--- src/rtl/matrix_pkg.sv ---
// Shared definitions for the matrix receive path: FSM state codes, frame
// constants and the element-count helper used by the loader and control unit.
package matrix_pkg;

  localparam int unsigned ST_W = 3;

  localparam logic [ST_W-1:0] ST_IDLE     = 3'd0;
  localparam logic [ST_W-1:0] ST_GET_SIZE = 3'd1;
  localparam logic [ST_W-1:0] ST_LOAD_A   = 3'd2;
  localparam logic [ST_W-1:0] ST_LOAD_B   = 3'd3;
  localparam logic [ST_W-1:0] ST_DONE     = 3'd4;

  localparam logic [7:0]  SYNC_BYTE_DEF = 8'hA5;
  localparam int unsigned MAX_N_DEF     = 8;
  localparam int unsigned MAX_N_LIMIT   = 15;

  // Elements per matrix; 15*15 = 225 still fits in 8 bits.
  function automatic logic [7:0] elem_count(input logic [3:0] n);
    return 8'(n) * 8'(n);
  endfunction

endpackage

--- src/rtl/byte_timeout.sv ---
// Inter-byte watchdog: counts idle cycles while run is high and flags
// expiry once the count reaches TIMEOUT_CYC-1 without a kick.
module byte_timeout #(
  parameter int unsigned TIMEOUT_CYC = 100000
) (
  input  logic clk,
  input  logic rst,
  input  logic run,
  input  logic kick,
  output logic expired
);

  localparam int unsigned CW = $clog2(TIMEOUT_CYC + 1);

  logic [CW-1:0] cnt_q, cnt_d;
  logic          expired_q, expired_d;

  // Saturate at TIMEOUT_CYC so a stalled consumer never sees a wrap.
  always_comb begin
    cnt_d = cnt_q;
    if (!run || kick) begin
      cnt_d = '0;
    end else if (cnt_q != CW'(TIMEOUT_CYC)) begin
      cnt_d = cnt_q + CW'(1);
    end
    expired_d = run && !kick && (cnt_d == CW'(TIMEOUT_CYC - 1));
  end

  always_ff @(posedge clk) begin
    if (rst) begin
      cnt_q     <= '0;
      expired_q <= 1'b0;
    end else begin
      cnt_q     <= cnt_d;
      expired_q <= expired_d;
    end
  end

  assign expired = expired_q;

endmodule

--- src/rtl/matrix_rx_loader.sv ---
// Parses SYNC / size / A / B frames from the UART byte stream and emits
// registered write strobes into the A and B matrix buffers.
module matrix_rx_loader
  import matrix_pkg::*;
#(
  parameter int unsigned MAX_N       = MAX_N_DEF,
  parameter int unsigned TIMEOUT_CYC = 100000,
  parameter logic [7:0]  SYNC_BYTE   = SYNC_BYTE_DEF
) (
  input  logic       clk,
  input  logic       rst,
  input  logic       rx_valid,
  input  logic [7:0] rx_data,
  input  logic       rx_enable,
  output logic [3:0] matrix_size,
  output logic       a_we,
  output logic       b_we,
  output logic [7:0] wr_addr,
  output logic [7:0] wr_data,
  output logic       load_done,
  output logic       frame_err
);

  logic [ST_W-1:0] state_q, state_d;
  logic [7:0]      cnt_q, cnt_d;
  logic [3:0]      size_q, size_d;
  logic [7:0]      addr_q, addr_d;
  logic [7:0]      data_q, data_d;
  logic            a_we_q, a_we_d;
  logic            b_we_q, b_we_d;
  logic            done_q, done_d;
  logic            err_q, err_d;

  logic accept;
  logic last_elem;
  logic to_run;
  logic to_expired;

  assign accept    = rx_valid && rx_enable;
  assign last_elem = (cnt_q == (elem_count(size_q) - 8'd1));
  assign to_run    = (state_q == ST_GET_SIZE) || (state_q == ST_LOAD_A) ||
                     (state_q == ST_LOAD_B);

  byte_timeout #(
    .TIMEOUT_CYC(TIMEOUT_CYC)
  ) u_timeout (
    .clk    (clk),
    .rst    (rst),
    .run    (to_run),
    .kick   (accept),
    .expired(to_expired)
  );

  // Next-state and registered-output decode; an accepted byte beats a timeout.
  always_comb begin
    state_d = state_q;
    cnt_d   = cnt_q;
    size_d  = size_q;
    addr_d  = addr_q;
    data_d  = data_q;
    a_we_d  = 1'b0;
    b_we_d  = 1'b0;
    done_d  = 1'b0;
    err_d   = 1'b0;
    case (state_q)
      ST_IDLE: begin
        if (accept && (rx_data == SYNC_BYTE)) state_d = ST_GET_SIZE;
      end
      ST_GET_SIZE: begin
        if (accept) begin
          if ((rx_data != 8'd0) && (rx_data <= 8'(MAX_N))) begin
            size_d  = 4'(rx_data);
            cnt_d   = 8'd0;
            state_d = ST_LOAD_A;
          end else begin
            err_d   = 1'b1;
            state_d = ST_IDLE;
          end
        end else if (to_expired) begin
          err_d   = 1'b1;
          state_d = ST_IDLE;
        end
      end
      ST_LOAD_A, ST_LOAD_B: begin
        if (accept) begin
          a_we_d = (state_q == ST_LOAD_A);
          b_we_d = (state_q == ST_LOAD_B);
          addr_d = cnt_q;
          data_d = rx_data;
          cnt_d  = cnt_q + 8'd1;
          if (last_elem) begin
            cnt_d   = 8'd0;
            state_d = (state_q == ST_LOAD_A) ? ST_LOAD_B : ST_DONE;
            done_d  = (state_q == ST_LOAD_B);
          end
        end else if (to_expired) begin
          err_d   = 1'b1;
          state_d = ST_IDLE;
        end
      end
      ST_DONE: state_d = ST_IDLE;
      default: state_d = ST_IDLE;
    endcase
  end

  always_ff @(posedge clk) begin
    if (rst) begin
      state_q <= ST_IDLE;
      cnt_q   <= 8'd0;
      size_q  <= 4'd0;
      addr_q  <= 8'd0;
      data_q  <= 8'd0;
      a_we_q  <= 1'b0;
      b_we_q  <= 1'b0;
      done_q  <= 1'b0;
      err_q   <= 1'b0;
    end else begin
      state_q <= state_d;
      cnt_q   <= cnt_d;
      size_q  <= size_d;
      addr_q  <= addr_d;
      data_q  <= data_d;
      a_we_q  <= a_we_d;
      b_we_q  <= b_we_d;
      done_q  <= done_d;
      err_q   <= err_d;
    end
  end

  assign matrix_size = size_q;
  assign a_we        = a_we_q;
  assign b_we        = b_we_q;
  assign wr_addr     = addr_q;
  assign wr_data     = data_q;
  assign load_done   = done_q;
  assign frame_err   = err_q;

endmodule

--- config.mk ---
export PLATFORM = asap7
export DESIGN_NAME = matrix_rx_loader
export DESIGN_NICKNAME = d
export VERILOG_FILES = /design/src/rtl/matrix_pkg.sv /design/src/rtl/byte_timeout.sv /design/src/rtl/matrix_rx_loader.sv
export SDC_FILE = /design/constraint.sdc
export NUM_CORES = 1
export LEC_CHECK = 0
export CAP_MARGIN = 20
export CORE_MARGIN = 1
export CORE_UTILIZATION = 65
export CORNER = TC
export CTS_BUF_LIST = BUFx4_ASAP7_75t_R BUFx8_ASAP7_75t_R
export CTS_CLUSTER_SIZE = 28
export DETAILED_ROUTE_END_ITERATION = 7
export DONT_BUFFER_PORTS = 1
export PLACE_DENSITY = 0.84
export SLEW_MARGIN = 20
export SYNTH_ARGS = -nofsm -noshare
export SYNTH_HDL_FRONTEND = slang
export SYNTH_SLANG_ARGS = --single-unit
--- constraint.sdc ---
# times in ps, capacitances in fF
create_clock -name clk -period 395 [get_ports clk]
set_input_delay 39.5 -clock clk [delete_from_list [all_inputs] [get_ports clk]]
set_output_delay 39.5 -clock clk [all_outputs]
set_load 10 [all_outputs]
==> results.cfg <==
[pwr]
p_clk_share_pct = 33.4
switching_share_pct = 21.2
leakage_nw = 41.8
p_int_mw = 0.193
pwr-share-comb_pct = 2.3
vdd_drop_max_v = 0.00185
power.total_mw = 0.245
pwr-share-seq_pct = 64.3
power.density_nw_per_um2 = 5720
p_switching_mw = 0.0521

[job]
maxCapViolCount = 0

[drt]
ant_nets = 0
drtIter0Drc = 74
dr.pass1.iters = 3
routedWlPerCell_um = 1.81
drc = 0
vias = 2797
totalWireLength_um = 703
via_per_inst = 7.19

[timing]
relSlewSlack_pct = 57.9
finClkSkew_ps = 3.63
tightest_slew_ps = 135
finalMaxSlewViolations = 0
timing.final.crit_share_pct = 88.2
max_clock_freq_mhz = 2870
fin_setup_tns_ps = 0
setup_viol = 0
rsz0062_at_grt = no
layout_min_cycle_time_ps = 348
hold_viol_final = 0

[place]
io_buffers = 0
gp_congestion = 0.536
hpwl_um = 532

[cells_and_area]
n_fill_cell = 319
register_area_um2 = 15.5
layout-drive-gt1-share_pct = 29.7
multi_input_area_um2 = 21.7
layout_common_cells = DFFHQNx1, INVx1, AND3x1, NAND2x1, OA211x2
num_antenna_cells = 0
area_growth_pct = 5.87
final_common_cell = DFFHQNx1
final_nets = 344

[logic_synthesis]
yosysTopAreaCell = DFFHQNx1
ys_seq_area_share_pct = 38.2
synthCells = 327
syn_avg_cell_area_um2 = 0.124
yosys-top-cells-area = DFFHQNx1, OA211x2, AND3x1, NAND2x1, INVx1
netlist_area_um2 = 40.5
yosys_warnings = 1
ys_ff_latch = 53
yosysUniqueCellTypes = 31
synth_nets = 339
netlist.area_leader.share_pct = 38.2

[cts]
clockBufferDepth = 2
root_buffer = BUFx4
clk_latency_ps = 58
cts.sinks = 53
cts_setup_buffers = 0
cts_tree = done
numCtsBuffers = 5
htreeDepth = 2
clkSlewWorstSetupHoldPaths_ps = 29

[critical_path]
end_kind = flop
arrival_ps = 395
path_class = flop to flop
start_kind = flop
required_ps = 441
cp_max_fo = 5

[grt]
grt_util_m4_pct = 3.80
m3_usage_pct = 16.1
grtUsageTotal_pct = 8.85
busiest_layer = M2
grt-ovfl-total = 0
grt_max_degree = 25
grt_use_m2_pct = 21.5
grt_pass1_vias = 2453
grt_pass1_wl_um = 1140

[die]
row_count = 28
io_pins = 36
fp.dieH_um = 9.89
core-area_um2 = 59.2
start_util_pct = 68.4
dieArea_um2 = 97.8
die_w_um = 9.89

[worst_hold_path]
hold_path_class = input port to flop

[run_status]
status = finished, final reports clean
==> worst paths after layout <==
check / slack [ps] / to / cells after the start / start
hold / removal: 0.8 / state_q[1]$_SDFFE_PP0P_ / 2 / rst
setup / recovery: 47 / u_timeout.expired$_SDFF_PP0_ / 6 / u_timeout.cnt_q[2]$_SDFF_PP0_
setup reg to reg: 47 / u_timeout.expired$_SDFF_PP0_ / 6 / u_timeout.cnt_q[2]$_SDFF_PP0_
hold reg to reg: 64 / u_timeout.expired$_SDFF_PP0_ / 1 / u_timeout.cnt_q[13]$_SDFF_PP0_
==> layer usage <==
layer  wire length (µm)  vias up
M7                    0        -
M6                    0        0
M5                   13        0
M4                   88       20
M3                  315      169
M2                  285     1482
M1                    -     1126
==> cell type report <==
class                   instances  share of cell area (%)
repair buffers                 13                    2.48
clock buffers                   7                    1.67
inverters                      49                    5.04
multi-input cells             210                    50.7
clock inverters                 1                   0.204
well taps                      56                    3.81
flip-flops and latches         53                    36.1
==> through the flow <==
step	instances	util (%)	setup slack (ps)	hold slack (ps)	area, µm²
final	389	72.4	46.6	0.796	42.9
after global routing	389	72.4	37.8	1.03	42.9
after CTS	389	72.4	47.9	0.624	42.9
after detailed placement	376	70.4	47.6	37.9	41.7
after global placement	376	70.4	54.0	37.4	41.7
after floorplan	327	-	51.4	58.9	40.5
==> power groups by stage <==
stage / clock [mW] / sequential [mW] / combinational, mW
6_report: 0.0820 / 0.158 / 0.00565
3_3_place_gp: 0 / 0.165 / 0.00435
4_1_cts: 0.0828 / 0.158 / 0.00566
3_5_place_dp: 0 / 0.165 / 0.00436
5_1_grt: 0.0856 / 0.158 / 0.00591
2_1_floorplan: 0 / 0.165 / 0.00434
==> sequential cells by signal, summed over array words and instances (netlist names) <==
name,flops
u_timeout.cnt_q,17
load_done,1
state_q,3
a_we,1
wr_addr,8
cnt_q,8
b_we,1
frame_err,1
matrix_size,4
u_timeout.expired,1
wr_data,8
==> cells in the mapped netlist <==
master / n
AND2x2: 14
AND2x4: 1
AND3x1: 25
AND3x4: 1
AND4x1: 9
AND5x1: 3
AO21x1: 17
AO221x1: 1
AO22x1: 1
AO32x1: 4
AOI211x1: 2
AOI21x1: 4
BUFx2: 13
BUFx3: 2
DFFHQNx1: 53
INVx1: 48
INVx2: 1
MAJx2: 1
NAND2x1: 25
NOR2x1: 12
NOR3x1: 1
OA211x2: 21
OA21x2: 11
OA31x2: 2
OAI21x1: 4
OR2x2: 13
OR3x1: 11
OR4x1: 11
OR5x1: 3
XNOR2x2: 11
XOR2x2: 2
==> critical path: stages (launching register included) <==
cell and delay, ps:
DFFHQNx1 69, OR5x1 65, OR4x1 54, OR3x1 42, XNOR2x2 36, AND5x1 37, AND4x1 31
==> logic make-up (layout without fill, tap and decap cells) <==
logic type | count (synthesis) | after routing | synth area share (%)
compound gates | 67 | 67 | 18.6
xor+xnor | 13 | 13 | 5.15
fa+ha+maj | 1 | 1 | 0.324
buf+inv | 64 | 70 | 8.11
flops | 53 | 53 | 38.2
simple gates | 129 | 129 | 29.6
==> what timing repair did <==
item,4_1_cts,5_1_grt
hold endpoints to repair,9,0
hold buffers,5,0
gates resized for setup,0,0
Note: power is estimated with default switching activity, not from simulation.
